--- src/rtl/eth_pkg.sv ---
// Shared constants, types and helpers for the Ethernet/IPv4/UDP frame path.
//  - eth_udp_length_width : width of the UDP payload length field
//  - header length constants, EtherType / protocol codes, minimum frame length
//  - udp_fb_state_e       : frame builder FSM states
//  - ones_fold()          : folds a 20-bit one's-complement sum down to 16 bits
package eth_pkg;

    localparam int eth_udp_length_width = 16;

    localparam int ETH_HDR_LEN       = 14;
    localparam int IPV4_HDR_LEN      = 20;
    localparam int UDP_HDR_LEN       = 8;
    localparam int ETH_MIN_FRAME_LEN = 60;

    localparam logic [15:0] ETHERTYPE_IPV4 = 16'h0800;
    localparam logic [7:0]  IP_PROTO_UDP   = 8'h11;

    // Number of 16-bit words summed for the IPv4 header checksum.
    localparam int CSUM_WORDS = 10;

    // Frame byte position must cover 42 header bytes plus a 16-bit payload length.
    localparam int FRAME_POS_WIDTH = 17;

    typedef logic [eth_udp_length_width-1:0] udp_len_t;
    typedef logic [FRAME_POS_WIDTH-1:0]      frame_pos_t;

    typedef enum logic [2:0] {
        S_IDLE,
        S_CSUM,
        S_HEADER,
        S_PAYLOAD,
        S_PAD
    } udp_fb_state_e;

    // Two end-around-carry folds. After the first fold the value is at most 0x1000E, so the
    // second fold cannot carry out again.
    function automatic logic [15:0] ones_fold(input logic [19:0] acc);
        logic [16:0] s1;
        logic [15:0] s2;
        s1 = {1'b0, acc[15:0]} + {13'd0, acc[19:16]};
        s2 = s1[15:0] + {15'd0, s1[16]};
        return s2;
    endfunction

endpackage

--- src/rtl/eth_ip_checksum.sv ---
// Serial IPv4 header checksum: one 16-bit word per cycle into a 20-bit accumulator.
// Ports:
//  Clk, Rst_n : clock, asynchronous active-low reset
//  start      : clears the accumulator and word count
//  word       : 16-bit header word
//  valid      : add word this cycle
//  csum       : inverted folded sum of the words accumulated so far
//  done       : all CSUM_WORDS words have been accumulated
module eth_ip_checksum
    import eth_pkg::*;
(
    input  logic        Clk,
    input  logic        Rst_n,
    input  logic        start,
    input  logic [15:0] word,
    input  logic        valid,
    output logic [15:0] csum,
    output logic        done
);

    logic [19:0] acc_q;
    logic [3:0]  cnt_q;

    always_ff @(posedge Clk or negedge Rst_n) begin
        if (!Rst_n) begin
            acc_q <= '0;
            cnt_q <= '0;
        end else if (start) begin
            acc_q <= '0;
            cnt_q <= '0;
        end else if (valid) begin
            acc_q <= acc_q + {4'd0, word};
            cnt_q <= cnt_q + 4'd1;
        end
    end

    assign csum = ~ones_fold(acc_q);
    assign done = (cnt_q == 4'(CSUM_WORDS));

endmodule

--- src/rtl/udp_frame_builder.sv ---
// Wraps a byte-wide UDP payload stream into an Ethernet II / IPv4 / UDP frame (no FCS).
// A 42-byte header with computed IPv4 checksum is prepended; UDP checksum is sent as 0.
// Ports:
//  Clk, Rst_n    : clock, asynchronous active-low reset
//  Udp_length    : payload byte count, sampled on the first Udp_valid of a frame
//  Udp_data/Udp_valid/Udp_last/Udp_ready : payload stream in
//  Mac_data/Mac_valid/Mac_last/Mac_ready : frame stream out
//  Length_error  : one-cycle pulse when Udp_last disagrees with Udp_length (once per frame)
// Configuration:
//  UDP_FRAME_MIN_PAD_EN : when defined, short frames are zero-padded up to 60 bytes.
module udp_frame_builder
    import eth_pkg::*;
#(
    parameter logic [47:0] DST_MAC  = 48'hFFFF_FFFF_FFFF,
    parameter logic [47:0] SRC_MAC  = 48'h0200_0000_0001,
    parameter logic [31:0] SRC_IP   = 32'hC0A8_0001,
    parameter logic [31:0] DST_IP   = 32'hC0A8_0002,
    parameter logic [15:0] SRC_PORT = 16'd5000,
    parameter logic [15:0] DST_PORT = 16'd5001,
    parameter logic [7:0]  IP_TTL   = 8'd64
) (
    input  logic                            Clk,
    input  logic                            Rst_n,
    input  logic [eth_udp_length_width-1:0] Udp_length,
    input  logic [7:0]                      Udp_data,
    input  logic                            Udp_valid,
    input  logic                            Udp_last,
    output logic                            Udp_ready,
    output logic [7:0]                      Mac_data,
    output logic                            Mac_valid,
    output logic                            Mac_last,
    input  logic                            Mac_ready,
    output logic                            Length_error
);

    localparam int         HdrLen     = ETH_HDR_LEN + IPV4_HDR_LEN + UDP_HDR_LEN;
    localparam frame_pos_t HdrLastPos = frame_pos_t'(HdrLen - 1);
    localparam frame_pos_t PadLastPos = frame_pos_t'(ETH_MIN_FRAME_LEN - 1);
    localparam frame_pos_t CsumWords  = frame_pos_t'(CSUM_WORDS);

    udp_fb_state_e state_q;
    udp_len_t      len_q;
    logic [15:0]   ip_id_q;
    logic [15:0]   csum_q;
    // Byte position within the frame; doubles as the checksum word index in S_CSUM.
    frame_pos_t    pos_q;
    udp_len_t      pay_cnt_q;
    logic          err_seen_q;
    logic          len_err_q;

    logic [15:0]   ip_total_len;
    logic [15:0]   udp_total_len;
    logic [15:0]   csum_word;
    logic          csum_start;
    logic          csum_valid;
    logic [15:0]   csum_val;
    logic          csum_done;
    logic [335:0]  hdr_vec;
    logic [335:0]  hdr_shift;
    udp_len_t      pay_next;
    logic          len_mismatch;
    logic          pad_pending;

    assign ip_total_len  = len_q + 16'(IPV4_HDR_LEN + UDP_HDR_LEN);
    assign udp_total_len = len_q + 16'(UDP_HDR_LEN);

    assign csum_start = (state_q == S_IDLE) && Udp_valid;
    assign csum_valid = (state_q == S_CSUM) && (pos_q < CsumWords);

    always_comb begin
        csum_word = 16'h0000;
        case (pos_q[3:0])
            4'd0:    csum_word = 16'h4500;
            4'd1:    csum_word = ip_total_len;
            4'd2:    csum_word = ip_id_q;
            4'd3:    csum_word = 16'h4000;
            4'd4:    csum_word = {IP_TTL, IP_PROTO_UDP};
            4'd5:    csum_word = 16'h0000;
            4'd6:    csum_word = SRC_IP[31:16];
            4'd7:    csum_word = SRC_IP[15:0];
            4'd8:    csum_word = DST_IP[31:16];
            4'd9:    csum_word = DST_IP[15:0];
            default: csum_word = 16'h0000;
        endcase
    end

    eth_ip_checksum u_csum (
        .Clk   (Clk),
        .Rst_n (Rst_n),
        .start (csum_start),
        .word  (csum_word),
        .valid (csum_valid),
        .csum  (csum_val),
        .done  (csum_done)
    );

    // Whole header as one vector, byte 0 in the top bits; selected by shifting left.
    assign hdr_vec = {DST_MAC, SRC_MAC, ETHERTYPE_IPV4, 8'h45, 8'h00, ip_total_len, ip_id_q,
                      16'h4000, IP_TTL, IP_PROTO_UDP, csum_q, SRC_IP, DST_IP, SRC_PORT,
                      DST_PORT, udp_total_len, 16'h0000};
    assign hdr_shift = hdr_vec << {pos_q[5:0], 3'b000};

    assign pay_next     = pay_cnt_q + 1'b1;
    assign len_mismatch = Udp_last ? (pay_next != len_q) : (pay_next == len_q);

`ifdef UDP_FRAME_MIN_PAD_EN
    // pos_q is the position of the byte being sent; frame is short if pos_q+1 < 60.
    assign pad_pending = ((pos_q + 1'b1) < frame_pos_t'(ETH_MIN_FRAME_LEN));
`else
    assign pad_pending = 1'b0;
`endif

    always_ff @(posedge Clk or negedge Rst_n) begin
        if (!Rst_n) begin
            state_q    <= S_IDLE;
            len_q      <= '0;
            ip_id_q    <= '0;
            csum_q     <= '0;
            pos_q      <= '0;
            pay_cnt_q  <= '0;
            err_seen_q <= 1'b0;
            len_err_q  <= 1'b0;
        end else begin
            len_err_q <= 1'b0;
            unique case (state_q)
                S_IDLE: begin
                    // First payload byte is only observed here, consumed later in S_PAYLOAD.
                    if (Udp_valid) begin
                        len_q      <= Udp_length;
                        pos_q      <= '0;
                        err_seen_q <= 1'b0;
                        state_q    <= S_CSUM;
                    end
                end
                S_CSUM: begin
                    if (pos_q < CsumWords) begin
                        pos_q <= pos_q + 1'b1;
                    end else if (csum_done) begin
                        csum_q  <= csum_val;
                        pos_q   <= '0;
                        state_q <= S_HEADER;
                    end
                end
                S_HEADER: begin
                    if (Mac_ready) begin
                        pos_q <= pos_q + 1'b1;
                        if (pos_q == HdrLastPos) begin
                            pay_cnt_q <= '0;
                            state_q   <= S_PAYLOAD;
                        end
                    end
                end
                S_PAYLOAD: begin
                    if (Udp_valid && Mac_ready) begin
                        pos_q     <= pos_q + 1'b1;
                        pay_cnt_q <= pay_next;
                        if (len_mismatch && !err_seen_q) begin
                            len_err_q  <= 1'b1;
                            err_seen_q <= 1'b1;
                        end
                        if (Udp_last) begin
                            if (pad_pending) begin
                                state_q <= S_PAD;
                            end else begin
                                state_q <= S_IDLE;
                                ip_id_q <= ip_id_q + 16'd1;
                            end
                        end
                    end
                end
                S_PAD: begin
                    if (Mac_ready) begin
                        if (pos_q == PadLastPos) begin
                            state_q <= S_IDLE;
                            ip_id_q <= ip_id_q + 16'd1;
                        end else begin
                            pos_q <= pos_q + 1'b1;
                        end
                    end
                end
                default: state_q <= S_IDLE;
            endcase
        end
    end

    // Payload is a zero-latency pass-through, so the stream outputs are decoded from state.
    always_comb begin
        Udp_ready = 1'b0;
        Mac_valid = 1'b0;
        Mac_data  = 8'h00;
        Mac_last  = 1'b0;
        unique case (state_q)
            S_HEADER: begin
                Mac_valid = 1'b1;
                Mac_data  = hdr_shift[335:328];
            end
            S_PAYLOAD: begin
                Mac_valid = Udp_valid;
                Mac_data  = Udp_data;
                Udp_ready = Mac_ready;
                Mac_last  = Udp_last && !pad_pending;
            end
            S_PAD: begin
                Mac_valid = 1'b1;
                Mac_last  = (pos_q == PadLastPos);
            end
            default: begin
                Mac_valid = 1'b0;
            end
        endcase
    end

    assign Length_error = len_err_q;

endmodule

--- config.mk ---
export PLATFORM = ihp-sg13g2
export DESIGN_NAME = udp_frame_builder
export DESIGN_NICKNAME = d
export VERILOG_FILES = /design/src/rtl/eth_pkg.sv /design/src/rtl/eth_ip_checksum.sv /design/src/rtl/udp_frame_builder.sv
export SDC_FILE = /design/constraint.sdc
export NUM_CORES = 1
export LEC_CHECK = 0
export ABC_AREA = 0
export BUFFER_PORTS_ARGS = -buffer_cell sg13g2_buf_2
export CAP_MARGIN = 20
export CORE_AREA = 18 18 187 190
export DETAILED_ROUTE_END_ITERATION = 16
export DIE_AREA = 0 0 205 208
export GPL_ROUTABILITY_DRIVEN = 1
export GPL_TIMING_DRIVEN = 0
export MAX_ROUTING_LAYER = Metal4
export PLACE_DENSITY = 0.73
export SLEW_MARGIN = 20
export SYNTH_ARGS = -nofsm -noshare
export SYNTH_HDL_FRONTEND = slang
export SYNTH_SLANG_ARGS = --single-unit
export TNS_END_PERCENT = 100
--- constraint.sdc ---
create_clock -name Clk -period 3 [get_ports Clk]
set_input_delay 0.3 -clock Clk [delete_from_list [all_inputs] [get_ports Clk]]
set_output_delay 0.3 -clock Clk [all_outputs]
set_load 0.005 [all_outputs]
==> impl_metrics.json, run 1 <==
{
  "synth.top_cell.area_share": 0.3450,
  "worst_slack_ns": 0.1427,
  "grt_pass1_wl_mm": 56.14,
  "ys_seq_elements": 109,
  "dieArea_um2": 42640,
  "initial_core_util": 0.5402,
  "critPathMaxFanout": 8,
  "tapCellCount": 0,
  "fmax_mhz": 350.0,
  "rows": 45,
  "p_total_mw": 7.631,
  "stdcell_count": 1277,
  "synth-main-ff-cell": "dfrbpq_1",
  "yosysSeqAreaShare": 0.3450,
  "die_w_um": 205,
  "hpwlAfterDp_mm": 29.08,
  "die_height_um": 208,
  "powerDensity_nw_per_um2": 444.7,
  "fillers": 1598,
  "rsz0062_at_grt": "yes",
  "numCtsBuffers": 17,
  "ys_top_cells_by_count": "147 x o21ai_1, 114 x nand2_1, 109 x dfrbpq_1, 80 x nor2_1, 71 x buf_1",
  "clock_sinks": 109,
  "pin_count": 41,
  "min_period_ns": 2.857,
  "worstSetupStartpointType": "flip-flop",
  "slew_headroom": 0.8285,
  "drv_fanout": 1,
  "holdCritPathClass": "input pin to flip-flop",
  "drcViolationCount": 0,
  "worstMarginPinSlew_ns": 0.4301,
  "finalClockSkew_ns": 0.008111,
  "synthCells": 1142,
  "dpl_worst_slack_ns": 0.02938,
  "synthesis.area_um2": 15480,
  "antenna_found_initial": 0,
  "vdd_drop_max_mv": 5.221,
  "coreArea_um2": 28660,
  "ys_types": 40,
  "gr-total-overflow": 0,
  "clk_root_buffer_cell": "buf_8",
  "finalMaxSlewViolations": 0,
  "gp_congestion": 0.6924,
  "holdWs_ns": 0.1507,
  "portBuffers": 38,
  "crit_type": "flip-flop to flip-flop",
  "critPathRequiredTime_ns": 3.17,
  "ys.warnings.count": 1,
  "synth_top_area_cell": "dfrbpq_1",
  "wl_per_cell_um": 28.55,
  "dpl.cell_count": 1251,
  "drive_gt1_frac": 0.09867,
  "drt-initial-drc-count": 608,
  "cts.htree.levels": 4,
  "grt_max_degree": 17,
  "clock_latency_ns": 0.31,
  "path_clk_slew_ns": 0.03,
  "grt_usage": 0.1604,
  "avgSynthCellArea_um2": 13.56,
  "violations": "fanout limit",
  "fin_util": 0.5987,
  "hold_viol_final": 0,
  "p_leak_nw": 803.8,
  "ant_nets": 0,
  "end_kind": "flip-flop",
  "wl_mm": 36.46,
  "viasPerCell": 6.778,
  "clk_path_buf_depth": 2,
  "cp.arrival_ns": 3.02,
  "drt_pass1_iterations": 6,
  "synthTopCellsByArea": "dfrbpq_1 34%, o21ai_1 8.6%, xnor2_1 6.1%",
  "r2r_setup_slack_ns": 0.14,
  "nNetsFinal": 1305,
  "period_share": 0.9524,
  "syn-num-nets": 1171,
  "max_cap_violations": 0,
  "status": "complete, but fails checks",
  "grt_pass1_vias": 8357,
  "n_antenna_cell": 0,
  "setup_viol": 0,
  "num_vias": 8655,
  "cts_tree": "built",
  "syn2layout_area_growth_pct": 10.84,
  "ctsHoldBuffers": 0,
  "synth.most_common_cell": "o21ai_1"
}
cell families after synthesis:
kind of cell,after synthesis,synth area share
buffers and inverters,181,0.09706
muxes,13,0.01524
AOI/OAI and AO/OA,299,0.1957
and+or+nand+nor,450,0.2627
DFF,109,0.3450
xor gates and xnor gates,90,0.08440
area by class of cell:
class | count | area (um^2) | share of cell area
Clock buffer | 17 | 749.3 | 0.04367
Multi-Input combinational cell | 852 | 8642 | 0.5036
Sequential cell | 109 | 5340 | 0.3112
Timing Repair Buffer | 115 | 909.0 | 0.05298
Inverter | 66 | 373.8 | 0.02178
Clock inverter | 3 | 16.33 | 0.0009517
Buffer | 115 | 1129 | 0.06577
registers in the layout (all words and copies together) (netlist names):
name	flops
Length_error	1
csum_q	16
err_seen_q	1
ip_id_q	16
len_q	16
pay_cnt_q	16
pos_q	17
state_q	2
u_csum.acc_q	20
u_csum.cnt_q	4
final timing paths:
check,from,endpoint,depth (start not counted)
worst max-delay path,len_q[6],u_csum.acc_q[14],18
worst min-delay path,Udp_length[12],len_q[12],3
worst max register to register,len_q[6],u_csum.acc_q[14],18
worst min register to register,err_seen_q,Length_error,1
max in group asynchronous,Rst_n,ip_id_q[6],5
min in group asynchronous,Rst_n,state_q[1],3
cells in the final DEF (no fill, tap or decap):
| cell type | synthesis | final |
|---|---|---|
| dfrbpq_1 | 109 | 109 |
| and2_1 | 29 | 29 |
| a21o_1 | 35 | 35 |
| and4_1 | 9 | 9 |
| nand2b_2 | 1 | 1 |
| buf_16 | 2 | 18 |
| nor3_2 | 2 | 2 |
| mux2_1 | 13 | 13 |
| nand3b_1 | 10 | 10 |
| nor3_1 | 54 | 54 |
| nor2_1 | 80 | 80 |
| nand2_1 | 114 | 113 |
| nand3_1 | 43 | 43 |
| nand4_1 | 12 | 12 |
| a21oi_2 | 4 | 4 |
| a221oi_1 | 18 | 18 |
| nand2b_1 | 11 | 11 |
| a22oi_1 | 39 | 39 |
| xor2_1 | 25 | 25 |
| and3_1 | 12 | 12 |
| inv_8 | 1 | 1 |
| nor4_2 | 1 | 1 |
| buf_4 | 10 | 10 |
| or4_1 | 11 | 11 |
| or2_1 | 10 | 10 |
| or3_1 | 10 | 10 |
| nor2b_1 | 19 | 19 |
| nor2_2 | 4 | 4 |
| and4_2 | 1 | 1 |
| buf_1 | 71 | 145 |
| o21ai_1 | 147 | 147 |
| buf_2 | 26 | 67 |
| nor4_1 | 9 | 9 |
| nor2b_2 | 6 | 6 |
| buf_8 | 6 | 7 |
| nand2_2 | 2 | 3 |
| inv_2 | 1 | 1 |
| xnor2_1 | 65 | 65 |
| a21oi_1 | 56 | 56 |
| inv_1 | 64 | 67 |
where the power goes:
part / switching (mW) / internal, mW / total [mW]
Sequential: 0.120 / 2.50 / 2.62
Clock: 0.431 / 0.802 / 1.23
Combinational: 2.32 / 1.46 / 3.78
Total: 2.87 / 4.76 / 7.63
metrics by stage:
step | TNS, ns | cell area [um^2]
2_1_floorplan | 0 | 15480
3_3_place_gp | 0 | 15830
3_5_place_dp | 0 | 16340
4_1_cts | 0 | 17110
5_1_grt | -0.02774 | 17160
6_report | 0 | 17160
what timing repair did:
action,in CTS,in global routing
endpoints found under the setup margin,1,8
pin swaps,1,3
setup buffers,0,6
resized for setup,0,3
layer usage:
metal,wire [um],global-route usage,share of wire,up-vias
Metal2,17790,0.2901,0.49,3993
Metal4,3113,0.01364,0.085,0
Metal3,15560,0.1732,0.43,407
Metal1,-,-,-,4255
Metal5,0,-,0,-
worst max-delay path, stage by stage, from the launching register on:
cell      delay (ns)
dfrbpq_1        0.17
buf_4           0.08
buf_1           0.18
nand2_2         0.13
nor4_1          0.20
xor2_1          0.20
a221oi_1        0.19
buf_2           0.13
nor2b_1         0.14
a21oi_2         0.08
and2_1          0.11
buf_8           0.08
a221oi_1        0.20
buf_4           0.16
buf_1           0.17
o21ai_1         0.16
xnor2_1         0.12
a21oi_1         0.09
o21ai_1         0.11
(Power assumes the default switching activity.)
==> run 2: changes to the inputs <==
--- a/config.mk
+++ b/config.mk
@@ -8,9 +8,9 @@
 export ABC_AREA = 0
 export BUFFER_PORTS_ARGS = -buffer_cell sg13g2_buf_2
 export CAP_MARGIN = 20
-export CORE_AREA = 18 18 187 190
+export CORE_AREA = 18 18 196 182
 export DETAILED_ROUTE_END_ITERATION = 16
-export DIE_AREA = 0 0 205 208
+export DIE_AREA = 0 0 214 200
 export GPL_ROUTABILITY_DRIVEN = 1
 export GPL_TIMING_DRIVEN = 0
 export MAX_ROUTING_LAYER = Metal4
==> run 2 against run 1 <==
Effect of this change: the flow still finishes with violations (fanout limit); critical path depth grew 1; clock-buffer cell count did not move; sequential cell count is the same; cell area increased by 0.25%; clock power about the same; routed wire length fell by 1.7%; setup slack gained 0.069 ns; critical path type unchanged; highest routed layer unchanged.
==> impl_metrics.json, run 2 (synthesis gave the netlist of run 1 again) <==
{
  "status": "complete, but fails checks",
  "violations": "fanout limit",
  "hpwlAfterDp_mm": 28.30,
  "wl_mm": 35.86,
  "largest_register_ffs": 20,
  "placed_area_um2": 16340,
  "p_leak_nw": 823.8,
  "grt_usage": 0.1555,
  "vdd_drop_max_mv": 9.750,
  "path_clk_slew_ns": 0.03,
  "top_register": "u_csum.acc_q",
  "gp_congestion": 0.7434,
  "drcViolationCount": 0,
  "cpLargestDelayFamily": "buffers and inverters",
  "clock_sinks": 109,
  "fillers": 1572,
  "syn2layout_area_growth_pct": 11.12,
  "crit_buf_inv": 9,
  "viasPerCell": 6.719,
  "grt_pass1_vias": 8390,
  "crit_type": "flip-flop to flip-flop",
  "portBuffers": 38,
  "coreArea_um2": 28870,
  "tapCellCount": 0,
  "drt_pass1_iterations": 5,
  "finalClockSkew_ns": 0.01487,
  "dieArea_um2": 42800,
  "cp.arrival_ns": 2.95,
  "holdWs_ns": 0.1536,
  "num_vias": 8614,
  "drt-initial-drc-count": 705,
  "rows": 43,
  "grt_max_degree": 17,
  "cts_tree": "built",
  "final_common_cell": "o21ai_1",
  "pin_count": 41,
  "die_height_um": 200,
  "final_area_um2": 17200,
  "slew_headroom": 0.7601,
  "min_period_ns": 2.788,
  "dpl.cell_count": 1251,
  "clk_path_buf_depth": 2,
  "hold_viol_final": 0,
  "fin_util": 0.5959,
  "setup_viol": 0,
  "worst_slack_ns": 0.2121,
  "dpl_worst_slack_ns": 0.07954,
  "cts.htree.levels": 4,
  "drive_gt1_frac": 0.1022,
  "layout.area.seq_um2": 5340,
  "fmax_mhz": 358.7,
  "holdCritPathClass": "input pin to flip-flop",
  "worstSetupStartpointType": "flip-flop",
  "critPathRequiredTime_ns": 3.17,
  "drv_fanout": 1,
  "stdcell_count": 1282,
  "max_cap_violations": 0,
  "clock_latency_ns": 0.31,
  "die_w_um": 214,
  "ctsHoldBuffers": 0,
  "slowest_stage": "a221oi_1",
  "critPathMaxFanout": 8,
  "ant_nets": 0,
  "worstMarginPinSlew_ns": 0.6016,
  "clk_root_buffer_cell": "buf_8",
  "powerDensity_nw_per_um2": 446.1,
  "antenna_found_initial": 0,
  "period_share": 0.9293,
  "wl_per_cell_um": 27.97,
  "rsz0062_at_grt": "no",
  "crit_chain": "buf_8 -> buf_1 -> buf_4 -> buf_2 -> nor4_2 -> buf_2 -> a221oi_1 -> buf_2 -> nor2b_1 -> a21oi_2 -> and2_1 -> buf_8 -> a221oi_1 -> buf_4 -> buf_2 -> o21ai_1 -> xnor2_1 -> a21oi_1 -> o21ai_1",
  "gr-total-overflow": 0,
  "end_kind": "flip-flop",
  "finalMaxSlewViolations": 0,
  "numCtsBuffers": 17,
  "grt_pass1_wl_mm": 55.42,
  "initial_core_util": 0.5363,
  "cp_common_cell": "buf_2",
  "layout_common_cells": "147 x o21ai_1, 144 x buf_1, 114 x nand2_1",
  "n_antenna_cell": 0,
  "p_total_mw": 7.675,
  "cpPeakStageDelay_ns": 0.21,
  "nNetsFinal": 1310,
  "largestRegisters": "u_csum.acc_q: 20 flops, pos_q: 17 flops",
  "fin_tns_setup_ns": 0,
  "multi_input_area_um2": 8638
}
[run 2: changes by cell type in the layout (fill, tap and decap cells not counted)]
cell     delta
buf_1       -1
nand2_2     -1
buf_2       +6
nand2_1     +1
[run 2: repair_timing]
item / CTS / global route
setup buffers: 0 / 11
gates resized for setup: 0 / 6
setup endpoints to repair: 0 / 6
[run 2: path summary, 6_finish.rpt]
| check | startpoint | endpoint | slack, ns | depth (start not counted) |
|---|---|---|---|---|
| worst max-delay path | pos_q[3] | u_csum.acc_q[14] | 0.21 | 19 |
| worst min-delay path | Udp_length[2] | len_q[2] | 0.15 | 3 |
| worst max register to register | pos_q[3] | u_csum.acc_q[14] | 0.21 | 19 |
| worst min register to register | err_seen_q | Length_error | 0.26 | 1 |
| max in group asynchronous | Rst_n | pos_q[16] | 1.78 | 5 |
| min in group asynchronous | Rst_n | state_q[0] | 0.39 | 2 |
[run 2: cell type report]
class | instances | share of cell area
plain buffers | 115 | 0.06561
clock buffers | 17 | 0.04356
clock inverters | 3 | 0.0009493
inverters | 66 | 0.02173
multi-input cells | 852 | 0.5022
flip-flops and latches | 109 | 0.3104
repair buffers | 120 | 0.05558
[run 2: metal layers]
metal / wire, um / global-route usage
Metal3: 16360 / 0.1844
Metal5: 0 / -
Metal2: 17210 / 0.2689
Metal4: 2293 / 0.004999
[run 2: report_power, final]
group | internal [mW] | switching (mW)
clock network | 0.802 | 0.428
registers | 2.50 | 0.121
logic | 1.48 | 2.34
total | 4.78 | 2.89
[run 2: tightest hold or removal path: cells and delay by family]
kind	cells	cell delay (ns)
buffers and inverters	1	0.06
AOI/OAI and AO/OA	1	0.04
and+or+nand+nor	1	0.03
==> run 3: changes to the inputs <==
--- a/config.mk
+++ b/config.mk
@@ -14,7 +14,7 @@
 export GPL_ROUTABILITY_DRIVEN = 1
 export GPL_TIMING_DRIVEN = 0
 export MAX_ROUTING_LAYER = Metal4
-export PLACE_DENSITY = 0.73
+export PLACE_DENSITY = 0.71
 export SLEW_MARGIN = 20
 export SYNTH_ARGS = -nofsm -noshare
 export SYNTH_HDL_FRONTEND = slang
==> constraint.sdc (replaced) <==
create_clock -name Clk -period 3.05 [get_ports Clk]
set_input_delay 0.305 -clock Clk [delete_from_list [all_inputs] [get_ports Clk]]
set_output_delay 0.305 -clock Clk [all_outputs]
set_load 0.005 [all_outputs]
==> run 3 against run 2 <==
Effect of this change: the flow still finishes with violations (fanout limit); combinational power shrank 2%; non-clock buffer count is the same; sequential share of layout area is essentially flat; cell area is essentially flat.
==> impl_metrics.json, run 3 (synthesis gave the netlist of run 1 again) <==
{
  "viasPerCell": 6.679,
  "die_w_um": 214,
  "end_kind": "output pin",
  "powerDensity_nw_per_um2": 437.5,
  "drv_fanout": 1,
  "cts_tree": "built",
  "die_height_um": 200,
  "initial_core_util": 0.5363,
  "grt_max_degree": 17,
  "p_leak_nw": 815.2,
  "crit_chain": "buf_8 -> buf_8 -> buf_1 -> buf_1 -> buf_1 -> buf_1 -> buf_1 -> buf_1 -> buf_1 -> a21oi_1 -> nor3_1 -> o21ai_1 -> a221oi_1 -> nor3_1 -> buf_2",
  "largest_register_ffs": 20,
  "period_share": 0.9600,
  "coreArea_um2": 28870,
  "fmax_mhz": 341.5,
  "fin_util": 0.5957,
  "p_total_mw": 7.523,
  "gr-total-overflow": 0,
  "dpl_worst_slack_ns": 0.1340,
  "num_vias": 8562,
  "clk_path_buf_depth": 2,
  "drt_pass1_iterations": 5,
  "antenna_found_initial": 0,
  "status": "complete, but fails checks",
  "layout_common_cells": "148 x buf_1, 147 x o21ai_1, 114 x nand2_1",
  "pin_count": 41,
  "power.switching_mw": 2.829,
  "portBuffers": 38,
  "min_period_ns": 2.928,
  "violations": "fanout limit",
  "critPathMaxFanout": 8,
  "syn2layout_area_growth_pct": 11.08,
  "holdCritPathClass": "input pin to flip-flop",
  "nNetsFinal": 1310,
  "clk_root_buffer_cell": "buf_8",
  "ant_nets": 0,
  "tapCellCount": 0,
  "drcViolationCount": 0,
  "slowest_stage": "buf_1",
  "clock_latency_ns": 0.30,
  "clkPwrFrac": 0.161,
  "wl_per_cell_um": 27.96,
  "swShare": 0.3761,
  "grt_usage": 0.1550,
  "worstSetupStartpointType": "flip-flop",
  "vdd_drop_max_mv": 13.78,
  "crit_type": "flip-flop to output pin",
  "final_common_cell": "buf_1",
  "drive_gt1_frac": 0.09906,
  "cp.arrival_ns": 2.62,
  "max_cap_violations": 0,
  "grt_pass1_vias": 8367,
  "worstMarginPinSlew_ns": 0.5196,
  "rsz0062_at_grt": "no",
  "cpPeakStageDelay_ns": 0.22,
  "finalClockSkew_ns": 0.005053,
  "numCtsBuffers": 17,
  "wl_mm": 35.84,
  "largestRegisters": "u_csum.acc_q: 20 flops, pos_q: 17 flops",
  "finalMaxSlewViolations": 0,
  "slew_headroom": 0.7928,
  "hpwlAfterDp_mm": 28.41,
  "gp_congestion": 0.7191,
  "cts.htree.levels": 4,
  "clock_sinks": 109,
  "critPathRequiredTime_ns": 2.74,
  "top_register": "u_csum.acc_q",
  "n_antenna_cell": 0,
  "drt-initial-drc-count": 624,
  "pwr-share-seq": 0.342,
  "dieArea_um2": 42800,
  "p_comb_frac": 0.497,
  "grt_pass1_wl_mm": 54.91,
  "worst_slack_ns": 0.1220,
  "rows": 43,
  "setup_viol": 0,
  "p_int_mw": 4.693,
  "cp_common_cell": "buf_1",
  "fin_tns_setup_ns": 0,
  "path_clk_slew_ns": 0.03,
  "hold_viol_final": 0
}
run 3: cell count changes in the layout (fill, tap and decap cells not counted):
cell	before	now
buf_1	144	148
buf_2	73	69
run 3: critical path: cells and delay by family (launching register included):
family / cells / cell delay [ns]
AO/OA/AOI/OAI: 3 / 0.41
buffers and inverters: 10 / 1.52
AND/OR/NAND/NOR: 2 / 0.20
flip-flops: 1 / 0.19
run 3: cell type report:
cell class / count / area, um^2
fillers: 1603 / 11670
inverters: 66 / 373.8
clock buffers: 17 / 749.3
multi-input cells: 852 / 8638
repair buffers: 120 / 948.9
plain buffers: 115 / 1129
clock inverters: 3 / 16.33
flip-flops and latches: 109 / 5340
run 3: timing repair:
item | CTS | global route
resized for setup | 0 | 2
hold buffers | 0 | 0
setup buffers | 0 | 11
endpoints found under the setup margin | 0 | 7
run 3: worst paths after layout:
path / depth (start not counted) / end / startpoint / slack [ns]
setup / recovery: 15 / Mac_data[6] / pos_q[0] / 0.12
hold / removal: 3 / len_q[11] / Udp_length[11] / 0.17
setup reg to reg: 20 / u_csum.acc_q[19] / pos_q[1] / 0.17
hold reg to reg: 1 / Length_error / err_seen_q / 0.26
max in group asynchronous: 5 / pos_q[4] / Rst_n / 1.80
min in group asynchronous: 2 / pay_cnt_q[2] / Rst_n / 0.39
run 3: stage by stage:
stage	area (um^2)	hold slack (ns)	std cells
floorplan	15480	0.2433	1142
global placement	15830	0.2483	1180
detailed placement	16340	0.2515	1251
CTS	17110	0.1355	1271
global route	17200	0.1341	1282
finish	17200	0.1669	1282
run 3: power by group through the flow:
stage               clock [mW]  combinational [mW]  sequential [mW]
floorplan                    0                2.60             2.55
global placement             0                3.39             2.59
detailed placement           0                3.59             2.59
CTS                       1.22                3.61             2.57
global route              1.28                4.05             2.59
finish                    1.21                3.74             2.57
run 3: layer usage:
| layer | vias up | wire length, um | track usage |
|---|---|---|---|
| Metal1 | 4268 | - | - |
| Metal2 | 3915 | 17010 | 0.2597 |
| Metal3 | 379 | 16660 | 0.1882 |
| Metal4 | 0 | 2171 | 0.007498 |
| Metal5 | - | 0 | - |
